==> src/rtl/cla_add_arbiter_if.sv <==
// Request/response bundle between adder clients and the shared CLA add pipeline.
// Requester i owns slice [i*WIDTH +: WIDTH] of req_a/req_b and bit i of the other request vectors.
interface cla_add_arbiter_if #(
  parameter int unsigned WIDTH = 32,
  parameter int unsigned NREQ  = 4,
  parameter int unsigned IDW   = 2
);
  logic [NREQ-1:0]       req_valid;
  logic [NREQ-1:0]       req_ready;
  logic [NREQ*WIDTH-1:0] req_a;
  logic [NREQ*WIDTH-1:0] req_b;
  logic [NREQ-1:0]       req_cin;
  logic                  rsp_valid;
  logic                  rsp_ready;
  logic [IDW-1:0]        rsp_id;
  logic [WIDTH:0]        rsp_sum;
  logic                  busy;

  modport slave (
    input  req_valid, req_a, req_b, req_cin, rsp_ready,
    output req_ready, rsp_valid, rsp_id, rsp_sum, busy
  );

  modport master (
    output req_valid, req_a, req_b, req_cin, rsp_ready,
    input  req_ready, rsp_valid, rsp_id, rsp_sum, busy
  );
endinterface

==> src/rtl/cla_add_arbiter.sv <==
// Round-robin shared 2-stage carry-lookahead add pipeline: operand register, then sum register.
// Results are tagged with the owning requester index and returned on one valid/ready channel.

module CLAGenerator #(
  parameter int unsigned WIDTH = 32
) (
  input  logic [WIDTH-1:0] i_a,
  input  logic [WIDTH-1:0] i_b,
  input  logic             i_cin,
  output logic [WIDTH:0]   o_sum
);
  localparam int unsigned NGrp = (WIDTH + 3) / 4;
  localparam int unsigned PW   = NGrp * 4;

  logic [PW-1:0] w_a;
  logic [PW-1:0] w_b;
  logic [PW-1:0] w_g;
  logic [PW-1:0] w_p;
  logic [PW:0]   w_c;
  logic [PW:0]   w_full;

  // 4-bit lookahead groups; zero padding above WIDTH turns the top carry into sum bit WIDTH.
  always_comb begin
    logic c0;
    w_a            = '0;
    w_b            = '0;
    w_a[WIDTH-1:0] = i_a;
    w_b[WIDTH-1:0] = i_b;
    w_g            = w_a & w_b;
    w_p            = w_a ^ w_b;
    w_c            = '0;
    w_c[0]         = i_cin;
    for (int j = 0; j < NGrp; j++) begin
      c0 = w_c[4*j];
      w_c[4*j+1] = w_g[4*j] | (w_p[4*j] & c0);
      w_c[4*j+2] = w_g[4*j+1] | (w_p[4*j+1] & w_g[4*j]) | (w_p[4*j+1] & w_p[4*j] & c0);
      w_c[4*j+3] = w_g[4*j+2] | (w_p[4*j+2] & w_g[4*j+1])
                 | (w_p[4*j+2] & w_p[4*j+1] & w_g[4*j])
                 | (w_p[4*j+2] & w_p[4*j+1] & w_p[4*j] & c0);
      w_c[4*j+4] = w_g[4*j+3] | (w_p[4*j+3] & w_g[4*j+2])
                 | (w_p[4*j+3] & w_p[4*j+2] & w_g[4*j+1])
                 | (w_p[4*j+3] & w_p[4*j+2] & w_p[4*j+1] & w_g[4*j])
                 | (w_p[4*j+3] & w_p[4*j+2] & w_p[4*j+1] & w_p[4*j] & c0);
    end
    w_full = {w_c[PW], w_p ^ w_c[PW-1:0]};
  end

  assign o_sum = w_full[WIDTH:0];
endmodule

module cla_add_arbiter #(
  parameter int unsigned WIDTH = 32,
  parameter int unsigned NREQ  = 4,
  parameter int unsigned IDW   = 2
) (
  input  logic              clock,
  input  logic              reset_n,
  cla_add_arbiter_if.slave  bus
);
  localparam logic [IDW:0]   NreqW = (IDW+1)'(NREQ);
  localparam logic [IDW-1:0] LastId = IDW'(NREQ - 1);

  logic [IDW-1:0] r_ptr;
  logic           r_s1_valid;
  logic [WIDTH-1:0] r_a;
  logic [WIDTH-1:0] r_b;
  logic           r_cin;
  logic [IDW-1:0] r_s1_id;
  logic           r_s2_valid;
  logic [WIDTH:0] r_rsp_sum;
  logic [IDW-1:0] r_rsp_id;

  logic           w_s1_adv;
  logic           w_s1_load;
  logic           w_found;
  logic           w_xfer;
  logic [IDW:0]   w_idx;
  logic [IDW-1:0] w_gnt;
  logic [WIDTH-1:0] w_a;
  logic [WIDTH-1:0] w_b;
  logic           w_cin;
  logic [WIDTH:0] w_sum;

  assign w_s1_adv  = r_s1_valid & (~r_s2_valid | bus.rsp_ready);
  assign w_s1_load = ~r_s1_valid | w_s1_adv;

  // First valid requester scanning upward from r_ptr, wrapping at NREQ (need not be 2**IDW).
  always_comb begin
    w_found = 1'b0;
    w_gnt   = '0;
    w_idx   = '0;
    for (int k = 0; k < NREQ; k++) begin
      w_idx = {1'b0, r_ptr} + (IDW+1)'(k);
      if (w_idx >= NreqW) begin
        w_idx = w_idx - NreqW;
      end
      if (!w_found && bus.req_valid[w_idx[IDW-1:0]]) begin
        w_found = 1'b1;
        w_gnt   = w_idx[IDW-1:0];
      end
    end
  end

  // Gating with reset_n keeps req_ready low for the whole asynchronous reset window.
  assign w_xfer = w_found & w_s1_load & reset_n;

  always_comb begin
    bus.req_ready = '0;
    if (w_xfer) begin
      bus.req_ready[w_gnt] = 1'b1;
    end
  end

  always_comb begin
    w_a   = '0;
    w_b   = '0;
    w_cin = 1'b0;
    for (int i = 0; i < NREQ; i++) begin
      if (w_gnt == IDW'(i)) begin
        w_a   = bus.req_a[i*WIDTH +: WIDTH];
        w_b   = bus.req_b[i*WIDTH +: WIDTH];
        w_cin = bus.req_cin[i];
      end
    end
  end

  always_ff @(posedge clock or negedge reset_n) begin
    if (!reset_n) begin
      r_ptr      <= '0;
      r_s1_valid <= 1'b0;
      r_a        <= '0;
      r_b        <= '0;
      r_cin      <= 1'b0;
      r_s1_id    <= '0;
    end else if (w_xfer) begin
      r_ptr      <= (w_gnt == LastId) ? '0 : w_gnt + 1'b1;
      r_s1_valid <= 1'b1;
      r_a        <= w_a;
      r_b        <= w_b;
      r_cin      <= w_cin;
      r_s1_id    <= w_gnt;
    end else if (w_s1_adv) begin
      r_s1_valid <= 1'b0;
    end
  end

  CLAGenerator #(
    .WIDTH(WIDTH)
  ) u_cla (
    .i_a  (r_a),
    .i_b  (r_b),
    .i_cin(r_cin),
    .o_sum(w_sum)
  );

  // A response taken in the same cycle as s1_adv is replaced directly, so no bubble appears.
  always_ff @(posedge clock or negedge reset_n) begin
    if (!reset_n) begin
      r_s2_valid <= 1'b0;
      r_rsp_sum  <= '0;
      r_rsp_id   <= '0;
    end else if (w_s1_adv) begin
      r_s2_valid <= 1'b1;
      r_rsp_sum  <= w_sum;
      r_rsp_id   <= r_s1_id;
    end else if (r_s2_valid && bus.rsp_ready) begin
      r_s2_valid <= 1'b0;
    end
  end

  assign bus.rsp_valid = r_s2_valid;
  assign bus.rsp_sum   = r_rsp_sum;
  assign bus.rsp_id    = r_rsp_id;
  assign bus.busy      = r_s1_valid | r_s2_valid;
endmodule

==> src/flat_wrapper.sv <==
// flat-port wrapper written by rule: the top's interface ports become plain ports
module cla_add_arbiter_flat 
#(
  parameter int unsigned WIDTH = 32,
  parameter int unsigned NREQ  = 4,
  parameter int unsigned IDW   = 2
)
  (clock, reset_n, bus_req_valid, bus_req_a, bus_req_b, bus_req_cin, bus_rsp_ready, bus_req_ready, bus_rsp_valid, bus_rsp_id, bus_rsp_sum, bus_busy);
  cla_add_arbiter_if #(.WIDTH(WIDTH), .NREQ(NREQ), .IDW(IDW)) bus_i ();
  input  logic clock;
  input  logic reset_n;
  input wire logic [$bits(bus_i.req_valid)-1:0] bus_req_valid;
  input wire logic [$bits(bus_i.req_a)-1:0] bus_req_a;
  input wire logic [$bits(bus_i.req_b)-1:0] bus_req_b;
  input wire logic [$bits(bus_i.req_cin)-1:0] bus_req_cin;
  input wire logic [$bits(bus_i.rsp_ready)-1:0] bus_rsp_ready;
  output wire logic [$bits(bus_i.req_ready)-1:0] bus_req_ready;
  output wire logic [$bits(bus_i.rsp_valid)-1:0] bus_rsp_valid;
  output wire logic [$bits(bus_i.rsp_id)-1:0] bus_rsp_id;
  output wire logic [$bits(bus_i.rsp_sum)-1:0] bus_rsp_sum;
  output wire logic [$bits(bus_i.busy)-1:0] bus_busy;
  assign bus_i.req_valid = bus_req_valid;
  assign bus_i.req_a = bus_req_a;
  assign bus_i.req_b = bus_req_b;
  assign bus_i.req_cin = bus_req_cin;
  assign bus_i.rsp_ready = bus_rsp_ready;
  assign bus_req_ready = bus_i.req_ready;
  assign bus_rsp_valid = bus_i.rsp_valid;
  assign bus_rsp_id = bus_i.rsp_id;
  assign bus_rsp_sum = bus_i.rsp_sum;
  assign bus_busy = bus_i.busy;
  cla_add_arbiter #(.WIDTH(WIDTH), .NREQ(NREQ), .IDW(IDW)) u_core (.clock(clock), .reset_n(reset_n), .bus(bus_i));
endmodule
==> config.mk <==
export PLATFORM = ihp-sg13g2
export DESIGN_NAME = cla_add_arbiter_flat
export DESIGN_NICKNAME = d
export VERILOG_FILES = /design/src/rtl/cla_add_arbiter_if.sv /design/src/rtl/cla_add_arbiter.sv /design/src/flat_wrapper.sv
export SDC_FILE = /design/constraint.sdc
export NUM_CORES = 1
export LEC_CHECK = 0
export BUFFER_PORTS_ARGS = -buffer_cell sg13g2_buf_2
export CAP_MARGIN = 40
export CORE_MARGIN = 20
export CORE_UTILIZATION = 30
export CTS_BUF_LIST = sg13g2_buf_4
export CTS_CLUSTER_DIAMETER = 200
export DETAILED_ROUTE_END_ITERATION = 8
export PLACE_DENSITY = 0.59
export SETUP_SLACK_MARGIN = 0.3
export SKIP_CTS_REPAIR_TIMING = 1
export SLEW_MARGIN = 10
export SYNTH_ARGS = -nofsm -noshare
export SYNTH_HDL_FRONTEND = slang
export SYNTH_SLANG_ARGS = --single-unit
==> constraint.sdc <==
create_clock -name clock -period 2.2 [get_ports clock]
set_clock_uncertainty 0.15 [all_clocks]
set_input_delay 0.44 -clock clock [delete_from_list [all_inputs] [get_ports clock]]
set_output_delay 0.44 -clock clock [all_outputs]
set_load 0.02 [all_outputs]
==> ihp-sg13g2_excerpts/config.mk <==
# Excerpt of ihp-sg13g2/config.mk
# The design's config.mk overrides what is set with ?=.
export DONT_USE_CELLS += \
sg13g2_lgcp_1 \
sg13g2_sighold \
sg13g2_slgcp_1 \
sg13g2_dfrbp_2
export MIN_ROUTING_LAYER    ?= Metal2
export MAX_ROUTING_LAYER    ?= Metal5
==> ihp-sg13g2_excerpts/tech.lef <==
# Excerpt of ihp-sg13g2/lef/sg13g2_tech.lef
LAYER Metal2
  TYPE ROUTING ;
  DIRECTION VERTICAL ;
  PITCH 0.48 ;
  WIDTH 0.20 ;
END Metal2
LAYER Metal3
  TYPE ROUTING ;
  DIRECTION HORIZONTAL ;
  PITCH 0.42 ;
  WIDTH 0.20 ;
END Metal3
LAYER Metal4
  TYPE ROUTING ;
  DIRECTION VERTICAL ;
  PITCH 0.48 ;
  WIDTH 0.20 ;
END Metal4
LAYER Metal5
  TYPE ROUTING ;
  DIRECTION HORIZONTAL ;
  PITCH 0.42 ;
  WIDTH 0.20 ;
END Metal5
# Excerpt of ihp-sg13g2/lef/sg13g2_stdcell.lef
SITE CoreSite
  CLASS CORE ;
  SIZE 0.48 BY 3.78 ;
END CoreSite
==> ihp-sg13g2_excerpts/setRC.tcl <==
# Excerpt of ihp-sg13g2/setRC.tcl
# kohm/um and pF/um, for estimates until the routed wires are extracted.
set_layer_rc -layer Metal2 -resistance 2.53519E-03 -capacitance 1.69121E-04
set_layer_rc -layer Metal3 -resistance 1.54329E-03 -capacitance 1.82832E-04
set_layer_rc -layer Metal4 -resistance 6.31424E-04 -capacitance 1.66454E-04
set_layer_rc -layer Metal5 -resistance 6.84051E-04 -capacitance 8.57431E-05
set_wire_rc -signal -resistance 2.07259E-03 -capacitance 1.73072E-04
set_wire_rc -clock -resistance 2.48603E-03 -capacitance 1.44812E-04
==> ihp-sg13g2_excerpts/cells.lib <==
/* An excerpt, not the whole library; the values are those that the flow read. Cells: for some kinds
   of gate, the type with the most total area after synthesis. Some cells of the worst setup path
   after layout are included. Delay tables are given for some arcs of that path. Of an arc's
   conditions, only those that set its delay on the path are kept. Everything else is left out. */
/* ihp-sg13g2/lib/sg13g2_stdcell_typ_1p20V_25C.lib */
library (sg13g2_stdcell_typ_1p20V_25C) {
  delay_model : table_lookup;
  capacitive_load_unit (1,pf);
  leakage_power_unit : "1pW";
  time_unit : "1ns";
  voltage_unit : "1V";
  input_threshold_pct_fall : 50;
  input_threshold_pct_rise : 50;
  nom_temperature : 25;
  nom_voltage : 1.2;
  output_threshold_pct_fall : 50;
  output_threshold_pct_rise : 50;
  slew_lower_threshold_pct_fall : 20;
  slew_lower_threshold_pct_rise : 20;
  slew_upper_threshold_pct_fall : 80;
  slew_upper_threshold_pct_rise : 80;
  operating_conditions (sg13g2_stdcell_typ_1p20V_25C) {
    process : 1;
    temperature : 25;
    voltage : 1.2;
  }
  lu_table_template (TIMING_DELAY_7x7ds1) {
    variable_1 : input_net_transition;
    variable_2 : total_output_net_capacitance;
  }
  cell (sg13g2_a22oi_1) {
    area : 10.8486;
    pin (Y) {
      direction : "output";
      function : "!((A1*A2)+(B1*B2))";
      timing () {
        related_pin : "B1";
        timing_sense : negative_unate;
        timing_type : combinational;
        when : "(A1 * !A2)";
        cell_fall (TIMING_DELAY_7x7ds1) {
          index_1 ("0.0186, 0.0966, 0.174, 0.3294, 0.6408, 1.263, 2.5074");
          index_2 ("0.001, 0.0234, 0.039, 0.0648, 0.108, 0.18, 0.3");
          values ( \
            "0.0392895, 0.132523, 0.196442, 0.30198, 0.478713, 0.772767, 1.26256", \
            "0.0650739, 0.169775, 0.234439, 0.340291, 0.517098, 0.811561, 1.30114", \
            "0.0807496, 0.201356, 0.269038, 0.376183, 0.553323, 0.847641, 1.33809", \
            "0.101953, 0.253105, 0.329126, 0.443632, 0.624518, 0.919581, 1.40981", \
            "0.129183, 0.333669, 0.427206, 0.559187, 0.756708, 1.06264, 1.55541", \
            "0.164868, 0.452975, 0.575339, 0.742205, 0.976654, 1.3183, 1.8381", \
            "0.213162, 0.613124, 0.787726, 1.0131, 1.31454, 1.73101, 2.32556" \
          );
        }
      }
    }
    pin (A1) {
      direction : "input";
      capacitance : 0.00310361;
      rise_capacitance : 0.00308057;
      fall_capacitance : 0.00312665;
    }
    pin (A2) {
      direction : "input";
      capacitance : 0.00309569;
      rise_capacitance : 0.00314706;
      fall_capacitance : 0.00304433;
    }
    pin (B1) {
      direction : "input";
      capacitance : 0.00303787;
      rise_capacitance : 0.00317505;
      fall_capacitance : 0.0029007;
    }
    pin (B2) {
      direction : "input";
      capacitance : 0.00301539;
      rise_capacitance : 0.00307879;
      fall_capacitance : 0.002952;
    }
  }
  cell (sg13g2_dfrbpq_1) {
    area : 48.9888;
    cell_leakage_power : 510.516;
    pin (Q) {
      direction : "output";
      function : "IQ";
    }
    pin (CLK) {
      direction : "input";
      capacitance : 0.00276968;
      rise_capacitance : 0.00296935;
      fall_capacitance : 0.00253673;
    }
    pin (D) {
      direction : "input";
      capacitance : 0.00141962;
      rise_capacitance : 0.00140953;
      fall_capacitance : 0.00142972;
    }
    pin (RESET_B) {
      direction : "input";
      capacitance : 0.00508666;
      rise_capacitance : 0.00509659;
      fall_capacitance : 0.00507838;
    }
    ff (IQ,IQN) {
      clear : "RESET_B'";
      clocked_on : "CLK";
      next_state : "D";
    }
  }
  cell (sg13g2_dfrbpq_2) {
    area : 50.8032;
    pin (Q) {
      direction : "output";
      function : "IQ";
      timing () {
        related_pin : "CLK";
        timing_sense : non_unate;
        timing_type : rising_edge;
        cell_fall (TIMING_DELAY_7x7ds1) {
          index_1 ("0.0186, 0.0966, 0.174, 0.3294, 0.6408, 1.263, 2.5074");
          index_2 ("0.001, 0.0468, 0.078, 0.1296, 0.216, 0.36, 0.6");
          values ( \
            "0.166796, 0.229169, 0.264228, 0.321604, 0.417295, 0.576601, 0.841756", \
            "0.204373, 0.266674, 0.301771, 0.359087, 0.454836, 0.614001, 0.879566", \
            "0.229688, 0.291984, 0.327085, 0.384473, 0.480137, 0.639458, 0.904642", \
            "0.266348, 0.328652, 0.363775, 0.42114, 0.516847, 0.676008, 0.941281", \
            "0.317347, 0.379652, 0.414753, 0.472102, 0.567793, 0.727, 0.992259", \
            "0.386113, 0.448498, 0.483598, 0.540978, 0.636648, 0.795895, 1.06114", \
            "0.47277, 0.535037, 0.570129, 0.627507, 0.723248, 0.882508, 1.14765" \
          );
        }
      }
    }
    pin (CLK) {
      direction : "input";
      capacitance : 0.00277906;
      rise_capacitance : 0.00297907;
      fall_capacitance : 0.00254571;
    }
    pin (D) {
      direction : "input";
      capacitance : 0.00142328;
      rise_capacitance : 0.00141333;
      fall_capacitance : 0.00143324;
    }
    pin (RESET_B) {
      direction : "input";
      capacitance : 0.00513072;
      rise_capacitance : 0.00514108;
      fall_capacitance : 0.00512209;
    }
    ff (IQ,IQN) {
      clear : "RESET_B'";
      clocked_on : "CLK";
      next_state : "D";
    }
  }
  cell (sg13g2_mux4_1) {
    area : 38.1024;
    cell_leakage_power : 464.975;
    pin (X) {
      direction : "output";
      function : "(A0*(!S0*!S1))+(A1*(S0*!S1))+(A2*(!S0*S1))+(A3*(S0*S1))";
    }
    pin (A0) {
      direction : "input";
      capacitance : 0.0027824;
      rise_capacitance : 0.00282588;
      fall_capacitance : 0.00273892;
    }
    pin (A1) {
      direction : "input";
      capacitance : 0.00275974;
      rise_capacitance : 0.00280055;
      fall_capacitance : 0.00271894;
    }
    pin (A2) {
      direction : "input";
      capacitance : 0.00278105;
      rise_capacitance : 0.0028228;
      fall_capacitance : 0.0027393;
    }
    pin (A3) {
      direction : "input";
      capacitance : 0.00284281;
      rise_capacitance : 0.00288339;
      fall_capacitance : 0.00280222;
    }
    pin (S0) {
      direction : "input";
      capacitance : 0.00824878;
      rise_capacitance : 0.00983066;
      fall_capacitance : 0.0066669;
    }
    pin (S1) {
      direction : "input";
      capacitance : 0.00501805;
      rise_capacitance : 0.0050733;
      fall_capacitance : 0.0049628;
    }
  }
  cell (sg13g2_nand2_1) {
    area : 7.2576;
    cell_leakage_power : 81.2456;
    pin (Y) {
      direction : "output";
      function : "!(A*B)";
    }
    pin (A) {
      direction : "input";
      capacitance : 0.00288593;
      rise_capacitance : 0.00292764;
      fall_capacitance : 0.00284422;
    }
    pin (B) {
      direction : "input";
      capacitance : 0.00297812;
      rise_capacitance : 0.00309603;
      fall_capacitance : 0.0028602;
    }
  }
  cell (sg13g2_o21ai_1) {
    area : 9.072;
    cell_leakage_power : 126.64;
    pin (Y) {
      direction : "output";
      function : "!((A1+A2)*B1)";
    }
    pin (A1) {
      direction : "input";
      capacitance : 0.00337155;
      rise_capacitance : 0.00346418;
      fall_capacitance : 0.00327892;
    }
    pin (A2) {
      direction : "input";
      capacitance : 0.0033406;
      rise_capacitance : 0.00352754;
      fall_capacitance : 0.00315366;
    }
    pin (B1) {
      direction : "input";
      capacitance : 0.00320963;
      rise_capacitance : 0.00329962;
      fall_capacitance : 0.00311964;
    }
  }
  cell (sg13g2_xnor2_1) {
    area : 14.5152;
    cell_leakage_power : 194.767;
    pin (Y) {
      direction : "output";
      function : "!(A^B)";
    }
    pin (A) {
      direction : "input";
      capacitance : 0.00562179;
      rise_capacitance : 0.00565498;
      fall_capacitance : 0.0055886;
    }
    pin (B) {
      direction : "input";
      capacitance : 0.00508831;
      rise_capacitance : 0.00510961;
      fall_capacitance : 0.00506701;
    }
  }
}
After elaboration in Yosys (flattened, before gate mapping):

Cells that the tools add are included.

* add/subtract/negate cells: 8
* order comparisons: 10
* equality and inequality tests: 3
* muxes and demuxes: 40
* bitwise logic cells: 219
* reductions and logical operators: 11

Operators by type and width (number)
* 2-to-1 mux 32 bit: 8
* bitwise AND 1 bit: 131
* bitwise OR 1 bit: 83
* bitwise XOR 32 bit: 2
* bitwise AND 32 bit: 1
* 2-to-1 mux 2 bit: 9
* 2-to-1 mux 1 bit: 17
* < comparator 2 x 3 -> 1 bit, second input constant: 5
* greater-or-equal comparator 3 bit, second input constant: 3
* binary-select mux 1 bit (select 2 bit): 4
* subtractor 2 x 1 -> 2 bit, second input constant: 4
* adder 2 x 2 -> 3 bit, second input constant: 2
* logical AND 1 bit: 5
* == test 2 bit, second input constant: 2
* 2-to-1 mux 4 bit: 1
* nonzero test 2 bit: 2
* adder 2 x 1 -> 3 bit, second input constant: 1
* greater-or-equal comparator 2 x 3 -> 1 bit, second input constant: 1
* zero test 1 bit: 3
* adder 2 x 1 -> 2 bit, second input constant: 1
* demux 1 bit (select 2 bit): 1
* == test 2 x 1 -> 1 bit, second input constant: 1
* greater-or-equal comparator 2 x 1 -> 1 bit, second input constant: 1
* zero test 2 bit: 1
* NOT 1 bit: 2

* register bits: 106
* input port bits: 267
* output and inout port bits: 41
* logic and storage cells: 300

Longest topological paths before layout:

* depth after elaboration: 21
* mapped depth: 14
* mapped depth without buffers: 11

Cells and area by module:

From an unflattened synthesis, not the netlist that was laid out.

* cell total of the unflattened synthesis: 1120
* area total of the unflattened synthesis: 15541.2 sq um

By module, submodules not included
* cla_add_arbiter: times used 1, cells an instance 841, area an instance 12683.8 sq um
* CLAGenerator: times used 1, cells an instance 279, area an instance 2857.5 sq um

Worst setup path after synthesis:

No wires, ideal clock.

* kind: in2out
* from: input port bus_req_valid[1]
* to: output port bus_req_ready[1]
* data arrival time: 1.457 ns
* path slack: 0.153 ns
* cell stages on the path: 8
* cells stage by stage: nor2_1 -> a21oi_1 -> nor2b_1 -> or3_1 -> buf_1 -> buf_1 -> nor2_1 -> and2_1

* word-level cells in the longest chain between the ends: 17
* elaborated cells on any way between the ends: 30

Ends and longest elaborated chain
* start: declaration: RTL line flat_wrapper.sv:12 `input wire logic [$bits(bus_i.req_valid)-1:0] bus_req_valid;`
* binary-select mux 1 bit (select 2 bit): RTL line cla_add_arbiter.sv:97 `if (!w_found && bus.req_valid[w_idx[IDW-1:0]]) begin`
* 2-to-1 mux 1 bit (implied by the code): RTL line cla_add_arbiter.sv:97
* 2-to-1 mux 1 bit: RTL line cla_add_arbiter.sv:97
* zero test 1 bit: RTL line cla_add_arbiter.sv:97
* logical AND 1 bit: RTL line cla_add_arbiter.sv:97
* 2-to-1 mux 1 bit: RTL line cla_add_arbiter.sv:97
* zero test 1 bit: RTL line cla_add_arbiter.sv:97
* logical AND 1 bit: RTL line cla_add_arbiter.sv:97
* 2-to-1 mux 1 bit: RTL line cla_add_arbiter.sv:97
* zero test 1 bit: RTL line cla_add_arbiter.sv:97
* logical AND 1 bit: RTL line cla_add_arbiter.sv:97
* 2-to-1 mux 2 bit: RTL line cla_add_arbiter.sv:97
* < comparator 2 x 3 -> 1 bit (implied by the code) / greater-or-equal comparator 2 x 1 -> 1 bit (equally long branches): RTL line cla_add_arbiter.sv:110 `bus.req_ready[w_gnt] = 1'b1;`
* logical AND 1 bit (implied by the code): RTL line cla_add_arbiter.sv:110
* 2-to-1 mux 1 bit (implied by the code): RTL line cla_add_arbiter.sv:110
* demux 1 bit (select 2 bit): RTL line cla_add_arbiter.sv:110
* 2-to-1 mux 4 bit (*): RTL line cla_add_arbiter.sv:109 `if (w_xfer) begin`
* end: declaration: RTL line flat_wrapper.sv:17 `output wire logic [$bits(bus_i.req_ready)-1:0] bus_req_ready;`

Mark *: on every way between the ends. The rest lies on a longest branch, timed or not. The select of a mux whose other input is x is not followed.

Final worst setup path:

* from: register u_core.r_b[3]
* to: register u_core.r_rsp_sum[31], in the netlist u_core.bus.rsp_sum[31]

* word-level cells in the longest chain between the ends: 21
* elaborated cells on any way between the ends: 28

Ends and longest elaborated chain
* start: declaration: RTL line cla_add_arbiter.sv:66 `logic [WIDTH-1:0] r_b;`
* start signal: assignment: RTL line cla_add_arbiter.sv:139 `r_b <= w_b;`
* bitwise XOR 32 bit: RTL line cla_add_arbiter.sv:30 `w_p = w_a ^ w_b;`
* bitwise AND 1 bit (on tied branches)
* bitwise OR 1 bit (tied with other cells): RTL line cla_add_arbiter.sv:40 `w_c[4*j+4] = w_g[4*j+3] | (w_p[4*j+3] & w_g[4*j+2])`
* bitwise OR 1 bit (tied with other cells): RTL line cla_add_arbiter.sv:41 `| (w_p[4*j+3] & w_p[4*j+2] & w_g[4*j+1])`
* bitwise OR 1 bit / bitwise AND 1 bit (equally long branches): RTL line cla_add_arbiter.sv:42, cla_add_arbiter.sv:43
* bitwise OR 1 bit (*): RTL line cla_add_arbiter.sv:43 `| (w_p[4*j+3] & w_p[4*j+2] & w_p[4*j+1] & w_p[4*j] & c0);`
* bitwise AND 1 bit (*): RTL line cla_add_arbiter.sv:43
* bitwise OR 1 bit (*): RTL line cla_add_arbiter.sv:43
* (+5 left out)
* bitwise OR 1 bit (*): RTL line cla_add_arbiter.sv:43
* bitwise AND 1 bit (*): RTL line cla_add_arbiter.sv:43
* bitwise OR 1 bit (*): RTL line cla_add_arbiter.sv:43
* bitwise AND 1 bit (*): RTL line cla_add_arbiter.sv:43
* bitwise OR 1 bit (*): RTL line cla_add_arbiter.sv:43
* bitwise AND 1 bit (*): RTL line cla_add_arbiter.sv:39 `| (w_p[4*j+2] & w_p[4*j+1] & w_p[4*j] & c0);`
* bitwise OR 1 bit (*): RTL line cla_add_arbiter.sv:39
* bitwise XOR 32 bit (*): RTL line cla_add_arbiter.sv:45 `w_full = {w_c[PW], w_p ^ w_c[PW-1:0]};`
* end signal: assignment: RTL line cla_add_arbiter.sv:164 `r_rsp_sum <= w_sum;`
* end: declaration: RTL line cla_add_arbiter.sv:70 `logic [WIDTH:0] r_rsp_sum;`

Mark *: on every way between the ends. The rest lies on a longest branch, timed or not.
A chain may end at the register's enable or synchronous reset.

The excerpt's cells in the synthesized netlist:

Instances and area
* dfrbpq_1: number 106, total area 5192.8 sq um
* mux4_1: number 65, total area 2476.7 sq um
* xnor2_1: number 48, total area 696.7 sq um
* o21ai_1: number 64, total area 580.6 sq um
* nand2_1: number 57, total area 413.7 sq um
* a22oi_1: number 6, total area 65.1 sq um
* types not in the excerpt (29): number 338, total area 3955.4 sq um
* total: number 684, total area 13381.0 sq um

Cell delays on the worst setup path of the routed design:

Extracted parasitics: loads include the wires, and delays are computed at the effective capacitance, not at the whole load.

* kind: reg2reg
* launch clock arrival: 0.3145 ns

Arcs
* dfrbpq_2: arc CLK->Q, edge in and out rise->fall, input wire delay 0.0000 ns, slew at the input 0.0549 ns, load 0.0261 pF, arc delay 0.2183 ns, arrival at the output 0.5328 ns
* a221oi_1: arc A2->Y, edge in and out fall->rise, input wire delay 0.0002 ns, slew at the input 0.0524 ns, load 0.0048 pF, arc delay 0.1653 ns, arrival at the output 0.6984 ns
* a22oi_1: arc A1->Y, edge in and out rise->fall, input wire delay 0.0000 ns, slew at the input 0.1279 ns, load 0.0137 pF, arc delay 0.1480 ns, arrival at the output 0.8464 ns
* a221oi_1: arc A2->Y, edge in and out fall->rise, input wire delay 0.0003 ns, slew at the input 0.1143 ns, load 0.0111 pF, arc delay 0.2444 ns, arrival at the output 1.0912 ns
* buf_2: arc A->X, edge in and out rise->rise, input wire delay 0.0002 ns, slew at the input 0.2003 ns, load 0.0269 pF, arc delay 0.1647 ns, arrival at the output 1.2560 ns
* a22oi_1: arc B1->Y, edge in and out rise->fall, input wire delay 0.0009 ns, slew at the input 0.0687 ns, load 0.0039 pF, arc delay 0.0690 ns, arrival at the output 1.3260 ns
* buf_2: arc A->X, edge in and out fall->fall, input wire delay 0.0000 ns, slew at the input 0.0635 ns, load 0.0254 pF, arc delay 0.1145 ns, arrival at the output 1.4406 ns
* o21ai_1: arc A1->Y, edge in and out fall->rise, input wire delay 0.0009 ns, slew at the input 0.0515 ns, load 0.0117 pF, arc delay 0.1544 ns, arrival at the output 1.5959 ns
* o21ai_1: arc A1->Y, edge in and out rise->fall, input wire delay 0.0002 ns, slew at the input 0.1470 ns, load 0.0070 pF, arc delay 0.1140 ns, arrival at the output 1.7101 ns
* buf_2: arc A->X, edge in and out fall->fall, input wire delay 0.0000 ns, slew at the input 0.0710 ns, load 0.0152 pF, arc delay 0.1046 ns, arrival at the output 1.8147 ns
* nor4_2: arc B->Y, edge in and out fall->rise, input wire delay 0.0002 ns, slew at the input 0.0365 ns, load 0.0099 pF, arc delay 0.1654 ns, arrival at the output 1.9804 ns
* nor4_2: arc C->Y, edge in and out rise->fall, input wire delay 0.0001 ns, slew at the input 0.1457 ns, load 0.0152 pF, arc delay 0.0926 ns, arrival at the output 2.0731 ns
* xnor2_1: arc B->Y, edge in and out fall->fall, input wire delay 0.0002 ns, slew at the input 0.0644 ns, load 0.0040 pF, arc delay 0.1031 ns, arrival at the output 2.1764 ns
* o21ai_1: arc A1->Y, edge in and out fall->rise, input wire delay 0.0000 ns, slew at the input 0.0525 ns, load 0.0019 pF, arc delay 0.0856 ns, arrival at the output 2.2620 ns

* data arrival time: 2.2620 ns
* required time: 2.2371 ns
* path slack: -0.0250 ns

==> impl_metrics.yaml <==
synthesis:
  synth.area.mux_share_pct: 27.6
  yosys_warnings: 1
  netlist_instances: 684
  ys_ff_latch: 106
  netlist_top_cells_area: "dfrbpq_1, mux4_1, mux2_1"
  yosys-top-cells-count: "dfrbpq_1, mux2_1, mux4_1, o21ai_1, nand2_1"
  netlist_area_um2: 13400
  synth_comb_area_leader: "multiplexers"
  yosysSeqAreaShare_pct: 38.8
  synth_compound_area_share_pct: 8.88
  synth_most_common_cell: "dfrbpq_1"
  synth_top_area_share_pct: 38.8
  synth_top_area_cell: "dfrbpq_1"
  synth_xor_area_share_pct: 6.94
  synth-main-ff-cell: "dfrbpq_1"
  yosys.area_share.simple_pct: 10.8
  syn_nets: 951
  synth_cell_types: 35
  syn_avg_cell_area_um2: 19.6
outcome:
  violations: "max-fanout violations, negative setup slack"
  outcome: "complete, but fails checks"
setup_path:
  start_kind: "flop"
  cp-end-kind: "flop"
  path_class: "flop to flop"
  cp.required_ps: 2240
  arrival_ps: 2260
  crit_fanout: 5
layout:
  fin_area_um2: 17100
  drive_gt1_share_pct: 38.2
  antenna_cells: 0
  area_growth_pct: 27.9
  nets: 1345
  instances_no_fill: 1082
floorplan:
  design.core.area_um2: 43800
  rows: 55
  num_tap_cells: 0
  dieArea_um2: 63100
  dieWidth_um: 251
  initial_core_util_pct: 30.5
  die_height_um: 251
  io_pins: 308
placement:
  place_hpwl_um: 29200
  dp_cells: 997
  place.port_buffers: 307
  place_area_um2: 16000
  gp_congestion: 0.576
  pre_cts_ws_ps: -168
global_routing:
  grt_pass1_wl_um: 48900
  grt_pass1_vias: 6594
  grt_use_total_pct: 7.02
  grt-ovfl-total: 0
  grt_max_degree: 17
  antenna_found_initial: 0
timing:
  max-slew-margin-rel_pct: 85.3
  post-route-min-period_ps: 2220
  slew_violations: 0
  fmax_ghz: 0.449
  worst_slew_pin_slew_ps: 368
  timing.final.crit_share_pct: 101
  setup_viol: 1
  setup_tns_ps: -25.0
  rsz0062_at_grt: "yes"
  worst_slack_ps: -25.0
  drv_fanout: 1
  final_hold_viol_count: 0
cts:
  clock_sinks: 106
  cts_buffers: 17
  clk_latency_ps: 320
  htree_levels: 4
  cts_root_buf: "buf_4"
  cts_tree: "done"
  cts.path.max_buffers: 2
  clkTransAtPathRegs_ps: 50
power:
  power_density_nw_per_um2: 631
  vdd_ir_drop_max_mv: 8.64
  p_leak_uw: 1.77
  power.total_uw: 10800
detailed_routing:
  drc: 0
  first_pass_iters: 4
  drt_first_iter_violations: 184
  drt_wl_total_um: 35400
  wl_per_cell_um: 32.7
  antenna_left: 0
  vias_per_cell: 5.88
  vias: 6360
min_path:
  hold_path_class: "flop to flop"
run:
  drv_cap: 0
[metrics by stage]
step,hold slack [ps],util [%]
floorplan,113,-
global placement,123,36.5
detailed placement,125,36.5
CTS,140,37.2
global route,154,39.1
finish,135,39.1
[placed cells by master, fill, tap and decap left out, types with 8 or more instances in the layout]
| master | count |
|---|---|
| a21o_1 | 8 |
| a21oi_1 | 22 |
| a21oi_2 | 10 |
| a221oi_1 | 10 |
| and2_1 | 11 |
| buf_1 | 104 |
| buf_2 | 325 |
| buf_4 | 23 |
| buf_8 | 8 |
| dfrbpq_1 | 86 |
| dfrbpq_2 | 20 |
| inv_1 | 28 |
| mux2_1 | 66 |
| mux4_1 | 65 |
| nand2_1 | 54 |
| nand2b_1 | 13 |
| nand3_1 | 9 |
| nor2_1 | 32 |
| o21ai_1 | 64 |
| xnor2_1 | 48 |
| xor2_1 | 16 |
[sequential cells by signal, summed over array words and instances (netlist names)]
register,count
u_core.r_s1_valid,1
u_core.r_b,32
u_core.bus.rsp_sum,33
u_core.r_ptr,2
u_core.r_s1_id,2
u_core.r_a,32
u_core.bus.rsp_id,2
u_core.r_cin,1
u_core.bus.rsp_valid,1
[layout make-up]
type / instances / area, um^2
fillers: 2748 / 26700
multi-input cells: 485 / 7400
flip-flops and latches: 106 / 5230
repair buffers: 445 / 4070
clock buffers: 17 / 247
inverters: 23 / 131
clock inverters: 6 / 32.7
[layer usage]
metal / track usage (%) / vias up / routed length [um]
Metal1: - / 3398 / -
Metal5: 0 / - / 0
Metal4: 0 / 0 / 729
Metal3: 11.4 / 92 / 15200
Metal2: 17.3 / 2870 / 19500
[cell families (layout without fill, tap and decap cells)]
| logic type | after synthesis | count (layout) |
|---|---|---|
| compound gates | 120 | 120 |
| xor+xnor | 64 | 64 |
| buf+inv | 93 | 491 |
| flops | 106 | 106 |
| mux | 132 | 132 |
| simple gates | 169 | 169 |
[final timing paths]
check	from	to	slack [ps]	depth (start not counted)
setup / recovery	u_core.r_b[3]$_DFFE_PN0P_	u_core.bus.rsp_sum[31]$_DFFE_PN0P_	-20	13
hold / removal	u_core.bus.rsp_sum[20]$_DFFE_PN0P_	u_core.bus.rsp_sum[20]$_DFFE_PN0P_	130	2
setup reg to reg	u_core.r_b[3]$_DFFE_PN0P_	u_core.bus.rsp_sum[31]$_DFFE_PN0P_	-20	13
hold reg to reg	u_core.bus.rsp_sum[20]$_DFFE_PN0P_	u_core.bus.rsp_sum[20]$_DFFE_PN0P_	130	2
max in group asynchronous	reset_n	u_core.r_b[22]$_DFFE_PN0P_	730	5
min in group asynchronous	reset_n	u_core.r_b[4]$_DFFE_PN0P_	220	1
[critical path: stages, from the launching register on]
cell	delay, ps
dfrbpq_2	220
a221oi_1	170
a22oi_1	150
a221oi_1	240
buf_2	160
a22oi_1	70
buf_2	110
o21ai_1	150
o21ai_1	110
buf_2	100
nor4_2	170
nor4_2	90
xnor2_1	100
o21ai_1	90
[power breakdown]
group / total [uW] / switching [uW] / internal, uW
logic: 5530 / 2520 / 3010
registers: 4530 / 638 / 3890
clock network: 733 / 440 / 291
(Power assumes the default switching activity.)
